--- config.mk ---
export PLATFORM = asap7
export DESIGN_NAME = axi_master_rd
export DESIGN_NICKNAME = d
export VERILOG_FILES = /design/src/rtl/axi_master_rd.sv
export SDC_FILE = /design/constraint.sdc
export NUM_CORES = 1
export LEC_CHECK = 0
export BUFFER_PORTS_ARGS = -buffer_cell BUFx4_ASAP7_75t_R
export CAP_MARGIN = 5
export CORE_ASPECT_RATIO = 0.7
export CORE_MARGIN = 0.75
export CORE_UTILIZATION = 30
export CORNER = WC
export CTS_CLUSTER_DIAMETER = 25
export DETAILED_ROUTE_END_ITERATION = 8
export MAX_ROUTING_LAYER = M5
export SYNTH_ARGS = -nofsm -noshare
export SYNTH_HDL_FRONTEND = slang
export SYNTH_SLANG_ARGS = --single-unit
export TNS_END_PERCENT = 50
--- constraint.sdc ---
# times in ps, capacitances in fF
create_clock -name clk -period 911 [get_ports clk]
set_clock_uncertainty 20 [all_clocks]
set_input_delay 45.55 -clock clk [delete_from_list [all_inputs] [get_ports clk]]
set_output_delay 45.55 -clock clk [all_outputs]
set_load 1 [all_outputs]
--- src/rtl/axi_master_rd.sv ---
// axi_master_rd: AXI4 read-channel master issuing a single INCR burst per
// rd_start and forwarding every accepted beat straight to the user side.
// The beat counter alone decides when the burst ends; rlast is only checked.
//
// Optional feature macro: AXI_RD_RESP_CHECK_EN
//   defined   -> rd_err is a sticky flag for bad rresp / misplaced rlast
//   undefined -> rd_err is tied low and no checking logic is built
//
// state    | meaning
// ---------+--------------------------------------------------------------
// IDLE     | waiting for rd_start, rd_ready high
// RA_WAIT  | capture rd_addr / rd_len into the AR registers
// RA       | arvalid high, waiting for arready
// R_WAIT   | address accepted, clear the beat counter
// R        | rready high, accepting beats until cnt reaches arlen

module axi_master_rd #(
    parameter logic [3:0] M_AXI_ARID    = 4'd0,
    parameter logic [2:0] M_AXI_ARSIZE  = 3'b011,
    parameter logic [1:0] M_AXI_ARBURST = 2'b01,
    parameter logic       M_AXI_ARLOCK  = 1'b0,
    parameter logic [3:0] M_AXI_ARCACHE = 4'b0010,
    parameter logic [2:0] M_AXI_ARPROT  = 3'b000,
    parameter logic [3:0] M_AXI_ARQOS   = 4'b0000
) (
    input  logic        clk,
    input  logic        rst_n,

    input  logic        rd_start,
    input  logic [29:0] rd_addr,
    input  logic [7:0]  rd_len,
    output logic [63:0] rd_data,
    output logic        m_axi_r_handshake,
    output logic        rd_done,
    output logic        rd_ready,
    output logic        rd_err,

    output logic [3:0]  m_axi_arid,
    output logic [29:0] m_axi_araddr,
    output logic [7:0]  m_axi_arlen,
    output logic [2:0]  m_axi_arsize,
    output logic [1:0]  m_axi_arburst,
    output logic        m_axi_arlock,
    output logic [3:0]  m_axi_arcache,
    output logic [2:0]  m_axi_arprot,
    output logic [3:0]  m_axi_arqos,
    output logic        m_axi_arvalid,
    input  logic        m_axi_arready,

    input  logic [3:0]  m_axi_rid,
    input  logic [63:0] m_axi_rdata,
    input  logic [1:0]  m_axi_rresp,
    input  logic        m_axi_rlast,
    input  logic        m_axi_rvalid,
    output logic        m_axi_rready
);

    typedef enum logic [2:0] {
        S_IDLE    = 3'd0,
        S_RA_WAIT = 3'd1,
        S_RA      = 3'd2,
        S_R_WAIT  = 3'd3,
        S_R       = 3'd4
    } state_t;

    state_t      state_q, state_d;
    logic [29:0] araddr_q, araddr_d;
    logic [7:0]  arlen_q, arlen_d;
    logic [7:0]  cnt_q, cnt_d;
    logic        arvalid_q, arvalid_d;
    logic        rready_q, rready_d;
    logic        rd_done_q, rd_done_d;
    logic        rd_ready_q, rd_ready_d;

    logic        ar_hs;
    logic        r_hs;
    logic        last_beat;

    // The read ID is not used: only one burst is ever outstanding.
    logic        unused_rid;
    assign unused_rid = ^m_axi_rid;

    // Constant AR attributes come straight from the parameters.
    assign m_axi_arid    = M_AXI_ARID;
    assign m_axi_arsize  = M_AXI_ARSIZE;
    assign m_axi_arburst = M_AXI_ARBURST;
    assign m_axi_arlock  = M_AXI_ARLOCK;
    assign m_axi_arcache = M_AXI_ARCACHE;
    assign m_axi_arprot  = M_AXI_ARPROT;
    assign m_axi_arqos   = M_AXI_ARQOS;

    assign m_axi_araddr  = araddr_q;
    assign m_axi_arlen   = arlen_q;
    assign m_axi_arvalid = arvalid_q;
    assign m_axi_rready  = rready_q;
    assign rd_done       = rd_done_q;
    assign rd_ready      = rd_ready_q;

    // Beat data and strobe go to the user with no added latency.
    assign ar_hs             = arvalid_q & m_axi_arready;
    assign r_hs              = m_axi_rvalid & rready_q;
    assign last_beat         = (cnt_q == arlen_q);
    assign rd_data           = m_axi_rdata;
    assign m_axi_r_handshake = r_hs;

    // Next-state and next-output computation for the burst sequencer.
    always_comb begin
        state_d   = state_q;
        araddr_d  = araddr_q;
        arlen_d   = arlen_q;
        cnt_d     = cnt_q;
        arvalid_d = arvalid_q;
        rready_d  = rready_q;
        rd_done_d = 1'b0;

        case (state_q)
            S_IDLE: begin
                if (rd_start) begin
                    state_d = S_RA_WAIT;
                end
            end
            S_RA_WAIT: begin
                araddr_d  = rd_addr;
                arlen_d   = rd_len;
                arvalid_d = 1'b1;
                state_d   = S_RA;
            end
            S_RA: begin
                // arvalid holds until accepted regardless of arready behaviour.
                if (ar_hs) begin
                    arvalid_d = 1'b0;
                    state_d   = S_R_WAIT;
                end
            end
            S_R_WAIT: begin
                cnt_d    = 8'd0;
                rready_d = 1'b1;
                state_d  = S_R;
            end
            S_R: begin
                if (r_hs) begin
                    // Saturate so a 256-beat burst never wraps back to zero.
                    if (cnt_q < arlen_q) begin
                        cnt_d = cnt_q + 8'd1;
                    end
                    if (last_beat) begin
                        rready_d  = 1'b0;
                        rd_done_d = 1'b1;
                        state_d   = S_IDLE;
                    end
                end
            end
            default: begin
                state_d   = S_IDLE;
                arvalid_d = 1'b0;
                rready_d  = 1'b0;
            end
        endcase
    end

    assign rd_ready_d = (state_d == S_IDLE);

    // Sequencer registers; an asynchronous reset abandons any burst in flight.
    always_ff @(posedge clk or negedge rst_n) begin
        if (!rst_n) begin
            state_q    <= S_IDLE;
            araddr_q   <= 30'd0;
            arlen_q    <= 8'd0;
            cnt_q      <= 8'd0;
            arvalid_q  <= 1'b0;
            rready_q   <= 1'b0;
            rd_done_q  <= 1'b0;
            rd_ready_q <= 1'b1;
        end else begin
            state_q    <= state_d;
            araddr_q   <= araddr_d;
            arlen_q    <= arlen_d;
            cnt_q      <= cnt_d;
            arvalid_q  <= arvalid_d;
            rready_q   <= rready_d;
            rd_done_q  <= rd_done_d;
            rd_ready_q <= rd_ready_d;
        end
    end

`ifdef AXI_RD_RESP_CHECK_EN
    logic rd_err_q, rd_err_d;

    // Sticky error: cleared when a new burst is captured, set by any beat
    // with a non-OKAY response or an rlast that disagrees with the counter.
    always_comb begin
        rd_err_d = rd_err_q;
        if (state_q == S_RA_WAIT) begin
            rd_err_d = 1'b0;
        end else if ((state_q == S_R) && r_hs) begin
            if ((m_axi_rresp != 2'b00) || (m_axi_rlast != last_beat)) begin
                rd_err_d = 1'b1;
            end
        end
    end

    // Error flag register.
    always_ff @(posedge clk or negedge rst_n) begin
        if (!rst_n) begin
            rd_err_q <= 1'b0;
        end else begin
            rd_err_q <= rd_err_d;
        end
    end

    assign rd_err = rd_err_q;
`else
    logic unused_resp;
    assign unused_resp = ^{m_axi_rresp, m_axi_rlast};
    assign rd_err      = 1'b0;
`endif

endmodule

======== After elaboration in Yosys (flattened, before gate mapping) ========
Index checks and enable logic that the tools add are counted.
storage, ports and cells
  output and inout bits ................... 129
  register bits ........................... 53
  bits of input ports ..................... 114
operators by class
  $add $sub $neg .......................... 1
  eq/ne operators ......................... 9
  reduce and logical (&&, ||, !) cells .... 8
  bitwise operators ....................... 4
  mux-type cells .......................... 16
  order comparisons ....................... 1
operators by type and width
  cell                   number
  $mux W8                2
  $pmux W8 S2            1
  $pmux W3 S5            1
  $mux W3                4
  $add A8 B1 Y8 const B  1
  $eq A8 B8 Y1           1
  $lt A8 B8 Y1           1
  $ne A2 B2 Y1 const B   4
  $eq A3 B2 Y1 const B   2
  $logic_not A3 Y1       2
  $mux W1                6
  $pmux W1 S3            2
  $reduce_and A3 Y1      2
  $reduce_or A3 Y1       2
  $eq A3 B1 Y1 const B   1
  $eq A3 B3 Y1 const B   1
  $and A1 B1 Y1          2
  $not A1 Y1             2
  $reduce_and A2 Y1      1
  $reduce_bool A2 Y1     1

======== Longest topological paths before layout ========
Gate-level depths: netlist (run 1).
  word-level depth ........................ 5
  mapped depth ............................ 9
  mapped depth without buffers ............ 6

======== Worst setup path after synthesis (run 1) ========
No wires, ideal clock.
  path type ............................... reg-to-reg
  from .................................... register cnt_q[7]
  to ...................................... register cnt_q[6]
  arrival ................................. 486.7 ps
  library setup time ...................... 33.0 ps
  slack ................................... 371.3 ps
  stages on the path, launching flop included .. 9
  required time ........................... 858.0 ps
  buffers on the path ..................... 2
  path through ............................ DFFASRHQNx1 -> XNOR2x1 -> OA211x2 -> OA211x2 -> OA211x2 -> BUFx6f -> OAI21x1 -> AO32x1 -> BUFx3
on the way
  cells in the longest elaborated chain, start to end .. 3
ends and longest elaborated chain
  what                         RTL line  source
  from (decl)                  69        logic [7:0] cnt_q, cnt_d;
  from (signal assigned)       178       cnt_q <= cnt_d;
  $lt A8 B8 Y1                 143       if (cnt_q < arlen_q) begin
  $ne A2 B2 Y1 (no line)       -
  $reduce_and A3 Y1 (no line)  -
No other way between the ends.
A chain may end at the register's enable or synchronous reset.

======== Worst setup path in the final report (run 1) ========
Same ends and word-level chain as after synthesis.

==> results of run 1 <==
[worst min-delay path, stage by stage]
cell and delay, ps:
BUFx2 19, BUFx2 23, BUFx4 72
[cells by family after synthesis]
group | count (synthesis) | share of synthesized area [%]
xor+xnor | 7 | 2.49
other cells | 2 | 0.189
simple gates | 73 | 14.7
flops | 53 | 43.5
compound gates | 74 | 16.7
buf+inv | 157 | 22.4
[layer usage]
metal	wire length, um	GRT usage [%]	vias up
M5	58	1.62	0
M7	0	-	-
M6	0	-	0
M1	-	-	1259
M2	343	11.7	1676
M4	100	3.33	200
M3	393	10.1	194
[cells in the final DEF (no fill, tap or decap), drive strengths merged]
master,synthesis,layout
BUF,105,168
TIEHI,1,57
DFFASRHQN,53,53
INV,52,53
NOR2,39,39
AO21,39,39
TIELO,1,18
OR3,7,7
OA21,7,7
OR4,7,7
AND2,6,6
XNOR2,6,6
NAND2,5,5
OAI21,5,5
AOI21,5,5
AOI22,5,5
OA211,4,4
AO32,4,4
OR2,3,3
AND3,2,2
NOR3,2,2
AO221,2,2
AND4,2,2
XOR2,1,1
AO22,1,1
OAI22,1,1
AOI221,1,1
[per-stage QoR]
stage	utilization, %	area [sq um]
finish	38.6	58.6
global route	38.6	58.6
CTS	37.5	56.9
floorplan	-	49.4
detailed placement	34.5	52.3
global placement	34.5	52.3
[power by group through the flow]
stage,registers (uW),logic [uW],clock network (uW)
2_1_floorplan,32.9,8.93,0
3_3_place_gp,33.1,8.46,0
3_5_place_dp,33.1,8.49,0
4_1_cts,32.0,11.4,29.6
5_1_grt,32.0,13.7,30.9
6_report,32.0,12.9,28.6
[final cells by class]
cell class | count | area share, %
tie | 75 | 5.60
multi-input combinational | 154 | 26.7
timing repair buffer | 161 | 24.3
clock buffer | 7 | 1.29
clock inverter | 1 | 0.124
inverter | 52 | 3.91
tap | 76 | 3.78
sequential | 53 | 34.3
[flip-flops by register name (all words and copies together) (netlist names)]
register / flops
m_axi_arvalid: 1
state_q: 3
cnt_q: 8
m_axi_rready: 1
m_axi_araddr: 30
rd_done: 1
m_axi_arlen: 8
rd_ready: 1
[worst paths after layout]
path	to	slack (ps)	cells past startpoint	startpoint
max in group asynchronous	m_axi_arlen[0]$_DFFE_PN0P_	755	4	rst_n
min in group clk	m_axi_araddr[24]$_DFFE_PN0P_	4	3	rd_addr[24]
hold / removal	cnt_q[2]$_DFFE_PN0P_	3	3	rst_n
hold reg to reg	m_axi_rready$_DFFE_PN0P_	73	1	m_axi_rready$_DFFE_PN0P_
setup reg to reg	cnt_q[6]$_DFFE_PN0P_	369	6	cnt_q[7]$_DFFE_PN0P_
setup / recovery	cnt_q[6]$_DFFE_PN0P_	369	6	cnt_q[7]$_DFFE_PN0P_
[timing repair]
action	4_1_cts	5_1_grt
gates resized for setup	0	0
setup buffers	0	0
hold endpoints to repair	90	24
hold buffers	51	24
==> metrics.txt, run 1 <==
multi-input gate area in the final layout between 15 and 20 sq um; max-cap viol count 0; via/cell ratio roughly 5.7; row count 38; clock tree buffer depth 2; Reg clk slew, reported paths approximately 41 ps; drt drc 0; core box area 152 sq um; Die H between 10 and 15 um; Antenna diodes 0; Clock Sinks 53; worst-path fanout max 8; Gate power share about 18%; slowest library cell on the worst path DFFASRHQNx1; post-synthesis sequential area ratio ~44%; vias after detailed routing approximately 3300; leading post-synthesis cells by cell area DFFASRHQNx1 (44%), BUFx2 (16%), AO21x1 (7.4%), NOR2x1 (7.4%), INVx1 (4.8%); final cycle utilization of the critical path about 60%; Detailed Route WL roughly 900 um; die footprint roughly 190 sq um; Starting Density 30.4%; Reg power frac 43.5%; cells along the critical path XNOR2x1 -> OA211x2 -> OA211x2 -> OA211x2 -> OAI21x1 -> AO32x1; area delta synth->final 26.9%; dpl hpwl ~620 um; top cells by count, synth BUFx2 (99), DFFASRHQNx1 (53), INVx1 (51), AO21x1 (39), NOR2x1 (39); IO Count between 200 and 250; result of the run finished, final reports clean; peak supply drop between 500 and 600 uV; DRC violation total after the first TritonRoute iteration 100; most used standard cell by instance count after synthesis BUFx2; TritonCTS Buffers 5; pre-CTS setup slack between 300 and 400 ps; # setup viols final 0; ys flop type DFFASRHQNx1; delay-heaviest family, CP compound AO/OA/AOI/OAI gates; TNS Setup 0 ps; overall routing resource usage about 7.1%; Inst Count DP 496; area leader, netlist DFFASRHQNx1; Tot Pwr between 70 and 80 uW; Mapped Cells between 300 and 400; CTS tree built; DR WL/cell about 1.5 um; Worst Path Required 952 ps; Netlist cell types 35; Crit Path Class flip-flop to flip-flop; switching share of power roughly 30%; Leakage 0.756 uW; H-tree depth 2; total gr overflow 0; synth warn 1; Clock Latency Late Sink 87 ps; worst hold path class primary input to asynchronous set/reset pin; cell mode on critical path OA211x2; Synth Register Bits 53; share of cells above drive strength 1 39.8%; antenna-violating nets left 0; CP peak stage delay ~130 ps; vias in the first global route 3113; Pint between 50 and 60 uW; Setup crit end kind flip-flop; largest net degree at the start of global routing 77; Psw about 22 uW; final hold viol count 0; RSZ-0062 raised after global routing no; Die Wd between 15 and 20 um; CTS Root Cell BUFx4; Least-Margin Pin Slew roughly 260 ps; TritonRoute pass-1 iters 3; FILL cells ~700; final std cells w/o fill approximately 580; Final WS setup about 370 ps; Slew HR 19.2%; Mapped Avg Cell Area approximately 0.13 sq um; fmax around 1800 MHz; Netlist Area Pre-Place around 46 sq um; Clk pwr share between 30% and 40%; first-pass GRT wire length around 1400 um; Hold WS around 3.3 ps; Critical Path AT ~580 ps; Sequential Area between 20 and 25 sq um; pwr/cell area between 1000 and 1500 mW/mm^2; type of origin of the critical path flip-flop; WP buf/inv 0; PortBufs 85; global placer's final weighted congestion 0.557; fin crit period around 540 ps; Max Slew Vio Count 0; top-area cell type share of the netlist area 43.5%; NumNets Final about 620; asr flop ratio synth 100%
Power figures use the tool's default switching activity.
==> inputs of run 2 (changes only) <==
--- a/config.mk
+++ b/config.mk
@@ -5,6 +5,7 @@
 export SDC_FILE = /design/constraint.sdc
 export NUM_CORES = 1
 export LEC_CHECK = 0
+export ABC_AREA = 1
 export BUFFER_PORTS_ARGS = -buffer_cell BUFx4_ASAP7_75t_R
 export CAP_MARGIN = 5
 export CORE_ASPECT_RATIO = 0.7
==> constraint.sdc (replaced) <==
# times in ps, capacitances in fF
create_clock -name clk -period 450 [get_ports clk]
set_clock_uncertainty 20 [all_clocks]
set_input_delay 22.5 -clock clk [delete_from_list [all_inputs] [get_ports clk]]
set_output_delay 22.5 -clock clk [all_outputs]
set_load 1 [all_outputs]
==> metrics.txt, run 2 <==
result of the run finished, final reports clean; area delta synth->final 36.2%; TNS Setup 0 ps (unchanged); first-pass GRT wire length 1580 um (+16%); Starting Density 30.9% (+0.45 points); row count 39 (+2.6%); overall routing resource usage 7.52% (+0.46 points); DR WL/cell 1.42 um (-8.2%); max-cap viol count 0 (unchanged); post-synthesis sequential area ratio 40.2% (-3.3 points); Die Wd 16.9 um (+3.7%); Mapped Cells 414 (+13%); CTS tree built; slowest library cell on the worst path DFFASRHQNx1; commonest non-fill, non-tap cell in the layout BUFx2; total gr overflow 0 (unchanged); CTS Root Cell BUFx4; DRC violation total after the first TritonRoute iteration 46 (-54%); clock tree buffer depth 2 (unchanged); top cells by count, synth BUFx2 (94), NOR2x1 (60), DFFASRHQNx1 (53), INVx1 (53), AO21x1 (41); top-area cell type share of the netlist area 40.2% (-3.3 points); drt drc 0 (unchanged); synth warn 1 (unchanged); core box area 162 sq um (+6.8%); via/cell ratio 5.39 (-6.3%); cells along the critical path BUFx3 -> NAND2x2 -> NAND2x1 -> NAND2x1 -> NOR2x1 -> NAND2x2 -> OAI21x1 -> BUFx2 -> OAI21x1; area leader, netlist DFFASRHQNx1; most used standard cell by instance count after synthesis BUFx2; Leakage 0.741 uW (-2.0%); TritonCTS Buffers 5 (unchanged); worst-path fanout max 8 (unchanged); type of origin of the critical path flip-flop; RSZ-0062 raised after global routing yes; share of cells above drive strength 1 43.4% (+3.6 points); CP peak stage delay 125 ps (-6 ps); DR WL M4 89 um (-11%); Netlist Area Pre-Place 50.0 sq um (+8.3%); TritonRoute pass-1 iters 2 (-1); Max Slew Vio Count 0 (unchanged); fmax 2300 MHz (+25%); final cycle utilization of the critical path 96.7% (+37 points); delay-heaviest family, CP flip-flops; antenna-violating nets left 0 (unchanged); leading post-synthesis cells by cell area DFFASRHQNx1 (40%), BUFx2 (14%), NOR2x1 (10%), AO21x1 (7.2%), NAND2x1 (5.1%); Setup crit end kind flip-flop; vias after detailed routing 3772 (+13%); die footprint 208 sq um (+7.4%); Least-Margin Pin Slew 119 ps (-139 ps); IO Count 243 (unchanged); # setup viols final 0 (unchanged); fin crit period 435 ps (-107 ps); Clock Sinks 53 (unchanged); pwr/cell area 9040 mW/mm^2 (+620%); worst hold path class primary input to flip-flop; H-tree depth 2 (unchanged); Antenna diodes 0 (unchanged); Post-Layout Inst Area 68.1 sq um (+16%); Clock Latency Late Sink 87 ps (about the same); Synth Register Bits 53 (unchanged); largest net degree at the start of global routing 53 (-31%); Crit Path Class flip-flop to flip-flop; Netlist cell types 27 (-23%); peak supply drop 2220 uV (+330%); M3 WL post-DR 419 um (+6.6%); Inst Count DP 569 (+15%); max FFs per register 30 (unchanged); Mapped Avg Cell Area 0.121 sq um (-4.2%); vias in the first global route 3641 (+17%); Critical Path AT 475 ps (-108 ps); WP buf/inv 2 (+2); PortBufs 85 (unchanged); final std cells w/o fill 700 (+21%); Worst Path Required 489 ps (-463 ps); Detailed Route WL 993 um (+11%); asr flop ratio synth 100% (unchanged); dpl hpwl 699 um (+13%); Slew HR 62.7% (+43 points); placement-stage cell area 58.0 sq um (+11%); highest-count cells in the layout ignoring fill and taps BUFx2 (132), BUFx4 (90), NOR2x1 (60); NumNets Final 735 (+19%); final hold viol count 0 (unchanged); global placer's final weighted congestion 0.557 (about the same); Routed M2 length 430 um (+25%); Reg clk slew, reported paths 48 ps (+7 ps); Die H 12.3 um (+3.6%); ys flop type DFFASRHQNx1
[run 2: changes by cell type after synthesis, moves of 5 or more]
cell     previous run  this run
INVx2               1        11
BUFx2              99        94
AND3x1              2         8
AOI22x1             5         0
NOR2x1             39        60
NAND2x1             5        29
OAI21x1             5        16
NOR2x2              0         5
OR3x1               7         2
OA21x2              7         2
[run 2: power by group]
group          switching [uW]  internal, uW  total, uW
sequential               39.5           160        200
combinational             159           194        353
clock                    37.6          25.5       63.0
total                     236           380        616
[run 2: area by class of cell]
cell class / count / area (sq um)
fillers: 820 / 93.9
flip-flops and latches: 53 / 20.1
repair buffers: 228 / 19.4
multi-input cells: 192 / 19.0
tie cells: 75 / 3.28
inverters: 66 / 3.11
well taps: 78 / 2.27
clock buffers: 6 / 0.714
clock inverters: 2 / 0.204
[run 2: metrics by stage]
step / setup WS (ps) / total power, uW / utilization (%) / hold slack (ps)
3_5_place_dp: -0.413 / 520 / 35.8 / 25.0
6_report: 14.7 / 616 / 42.0 / 2.98
5_1_grt: -0.666 / 646 / 42.0 / 0.437
3_3_place_gp: 5.43 / 518 / 35.8 / 25.0
4_1_cts: 1.35 / 610 / 40.9 / 0.0176
2_1_floorplan: 17.2 / 429 / - / -40.3
[run 2: tightest hold or removal path, cell delays in order]
cell and delay [ps]:
BUFx2 24, BUFx4 37, BUFx2 28, AO21x1 30
[run 2: path summary, 6_finish.rpt]
check	start	to	slack, ps	cells past startpoint
worst max-delay path	cnt_q[7]$_DFFE_PN0P_	cnt_q[2]$_DFFE_PN0P_	15	9
worst min-delay path	rd_addr[15]	m_axi_araddr[15]$_DFFE_PN0P_	3	4
worst max register to register	cnt_q[7]$_DFFE_PN0P_	cnt_q[2]$_DFFE_PN0P_	15	9
worst min register to register	m_axi_arvalid$_DFFE_PN0P_	m_axi_arvalid$_DFFE_PN0P_	92	2
max in group asynchronous	rst_n	m_axi_arlen[1]$_DFFE_PN0P_	310	6
min in group asynchronous	rst_n	rd_ready$_DFF_PN1_	31	6
[run 2: what timing repair did]
item	in CTS	in global routing
pin swaps	0	6
setup buffers	3	10
setup endpoints to repair	4	13
endpoints found under the hold margin	93	15
hold buffers	95	15
gates cloned	0	0
[run 2: cell families after synthesis]
| group | Yosys count | share of synthesized area, % |
|---|---|---|
| buffers and inverters | 167 | 21.6 |
| other | 2 | 0.175 |
| and+or+nand+nor | 116 | 21.9 |
| DFF | 53 | 40.2 |
| AOI/OAI and AO/OA | 68 | 13.5 |
| xor gates and xnor gates | 8 | 2.62 |
[run 2: per-layer routing]
metal	GRT usage [%]	vias to the layer above	part of all wire (%)
M3	10.5	200	42
M5	1.34	0	5.3
M2	13.8	1902	43
M4	2.72	179	9.0
M6	-	0	0
M1	-	1491	-
M7	-	-	0
==> inputs of run 3 (changes only) <==
==> constraint.sdc (replaced) <==
# times in ps, capacitances in fF
create_clock -name clk -period 460 [get_ports clk]
set_clock_uncertainty 20 [all_clocks]
set_input_delay 23 -clock clk [delete_from_list [all_inputs] [get_ports clk]]
set_output_delay 23 -clock clk [all_outputs]
set_load 1 [all_outputs]
==> metrics.txt, run 3 (same netlist as run 2, synthesis figures left out) <==
result of the run finished, final reports clean; NumNets Final 709 (-3.5%); Gate power share 56.4% (-1.0 points); worst hold path class primary input to flip-flop; Crit Path Class flip-flop to flip-flop; GRT M3 Usage 10.8% (+0.27 points); Post-Layout Inst Area 66.1 sq um (-3.0%); Worst Path Required 493 ps (+4 ps); routing usage on M4 3.16% (+0.44 points); largest net degree at the start of global routing 53 (unchanged); share of cells above drive strength 1 40.9% (-2.5 points); total gr overflow 0 (unchanged); Psw 225 uW (-4.4%); Clock Latency Late Sink 86 ps (about the same); multi-input gate area in the final layout 19.0 sq um (unchanged); Antenna diodes 0 (unchanged); DR WL/cell 1.51 um (+6.5%); worst reg-to-reg path cell count 8 (-1); Die Wd 16.9 um (unchanged); final hold viol count 0 (unchanged); TNS Setup 0 ps (unchanged); via/cell ratio 5.48 (+1.7%); Setup crit end kind flip-flop; Clk pwr share 9.5% (-0.7 points); worst-path fanout max 8 (unchanged); M2 usage 13.2% (-0.55 points); peak supply drop 2250 uV (+1.6%); Reg clk slew, reported paths 46 ps (-2 ps); core box area 162 sq um (unchanged); antenna-violating nets left 0 (unchanged); fin crit period 442 ps (+7.09 ps); first-pass GRT wire length 1560 um (-1.1%); reg2reg start m_axi_arlen[7]$_DFFE_PN0P_; vias after detailed routing 3692 (-2.1%); Max Slew Vio Count 0 (unchanged); max FFs per register 30 (unchanged); Worst Hold Depth 4 (unchanged); Detailed Route WL 1020 um (+2.5%); Clock Sinks 53 (unchanged); highest-count cells in the layout ignoring fill and taps BUFx2 (113), BUFx4 (90), NOR2x1 (60); RSZ-0062 raised after global routing no; pwr/cell area 8700 mW/mm^2 (-3.8%); drt drc 0 (unchanged); hold path startpoint rd_addr[29]; placement-stage cell area 57.7 sq um (-0.63%); max-cap viol count 0 (unchanged); switching share of power 39.2% (+0.94 points); Die H 12.3 um (unchanged); Reg power frac 34.1% (+1.7 points); IO Count 243 (unchanged); die footprint 208 sq um (unchanged); Critical Path AT 476 ps (about the same); pre-CTS setup slack 3.95 ps (+4.36 ps); WHS Endpoint m_axi_araddr[29]$_DFFE_PN0P_; Starting Density 30.9% (unchanged); # setup viols final 0 (unchanged); H-tree depth 2 (unchanged); PortBufs 85 (unchanged); Final WS setup 17.6 ps (+2.91 ps); type of origin of the critical path flip-flop; TritonRoute pass-1 iters 3 (+1); commonest non-fill, non-tap cell in the layout BUFx2; reg2reg end cnt_q[3]$_DFFE_PN0P_; overall routing resource usage 7.54% (+0.021 points); Least-Margin Pin Slew 128 ps (+8.48 ps); Worst R2R Setup Slack 18 ps (+3 ps); Slew HR 60.1% (-2.6 points); clock tree buffer depth 2 (unchanged); area delta synth->final 32.1%; Pint 349 uW (-8.1%); DRC violation total after the first TritonRoute iteration 83 (+80%); FILL cells 797 (-2.8%); Final Util 40.8% (-1.3 points); dpl hpwl 695 um (-0.59%); TritonCTS Buffers 5 (unchanged); Hold WS 3.78 ps (+0.800 ps); row count 39 (unchanged); global placer's final weighted congestion 0.554 (-0.45%); CTS Root Cell BUFx4; Leakage 0.702 uW (-5.3%); vias in the first global route 3508 (-3.7%); GRT busiest layer M2; fmax 2260 MHz (-1.6%); CTS tree built; final cycle utilization of the critical path 96.2% (-0.56 points); Sequential Area 20.1 sq um (unchanged)
==> run 3: cell types whose count changed in the layout (fill, tap and decap cells not counted), sizes merged <==
cell	change
BUF	-26
==> run 3: through the flow <==
step,instances,total power (uW)
6_report,674,575
5_1_grt,674,602
4_1_cts,658,573
3_5_place_dp,564,506
3_3_place_gp,564,503
2_1_floorplan,487,420
==> run 3: worst max-delay path by stage <==
stage	slack, ps	cells past startpoint	endpoint	startpoint
after global placement	11	8	cnt_q[3]$_DFFE_PN0P_	m_axi_arlen[7]$_DFFE_PN0P_
after detailed placement	4	8	cnt_q[2]$_DFFE_PN0P_	m_axi_arlen[7]$_DFFE_PN0P_
final	18	8	cnt_q[3]$_DFFE_PN0P_	m_axi_arlen[7]$_DFFE_PN0P_
after CTS	0.4	8	cnt_q[3]$_DFFE_PN0P_	cnt_q[7]$_DFFE_PN0P_
after floorplan	27	8	cnt_q[4]$_DFFE_PN0P_	m_axi_arlen[7]$_DFFE_PN0P_
after global routing	0.6	8	cnt_q[3]$_DFFE_PN0P_	m_axi_arlen[7]$_DFFE_PN0P_
==> run 3: routing by layer <==
metal | vias up | wire length, um
M2 | 1872 | 407
M1 | 1440 | -
M4 | 173 | 111
M6 | 0 | 0
M7 | - | 0
M5 | 0 | 49
M3 | 207 | 450
==> run 3: critical path, cell delays in order (launching register included) <==
cell	delay [ps]
DFFASRHQNx1	128
XNOR2x1	53
NAND2x2	33
NOR2x2	27
INVx2	18
NOR2x2	20
OAI21x1	61
NAND2x1	31
OAI21x1	17
==> run 3: power by group through the flow <==
stage / clock [uW] / combinational [uW] / sequential [uW]
2_1_floorplan: 0 / 229 / 191
3_3_place_gp: 0 / 304 / 199
3_5_place_dp: 0 / 307 / 199
4_1_cts: 56.8 / 320 / 197
5_1_grt: 59.4 / 343 / 200
6_report: 54.6 / 324 / 196
==> run 3: repair_timing <==
| action | in CTS | in global routing |
|---|---|---|
| setup endpoints to repair | 3 | 8 |
| setup buffers | 1 | 6 |
| endpoints found under the hold margin | 93 | 10 |
| pin swaps | 0 | 2 |
| hold buffers | 85 | 10 |
==> run 3: area by class of cell <==
cell class,instances,area share [%]
timing repair buffer,202,26.5
inverter,66,4.70
sequential,53,30.4
clock inverter,2,0.265
clock buffer,6,0.883
tie,75,4.97
tap,78,3.44
multi-input combinational,192,28.8
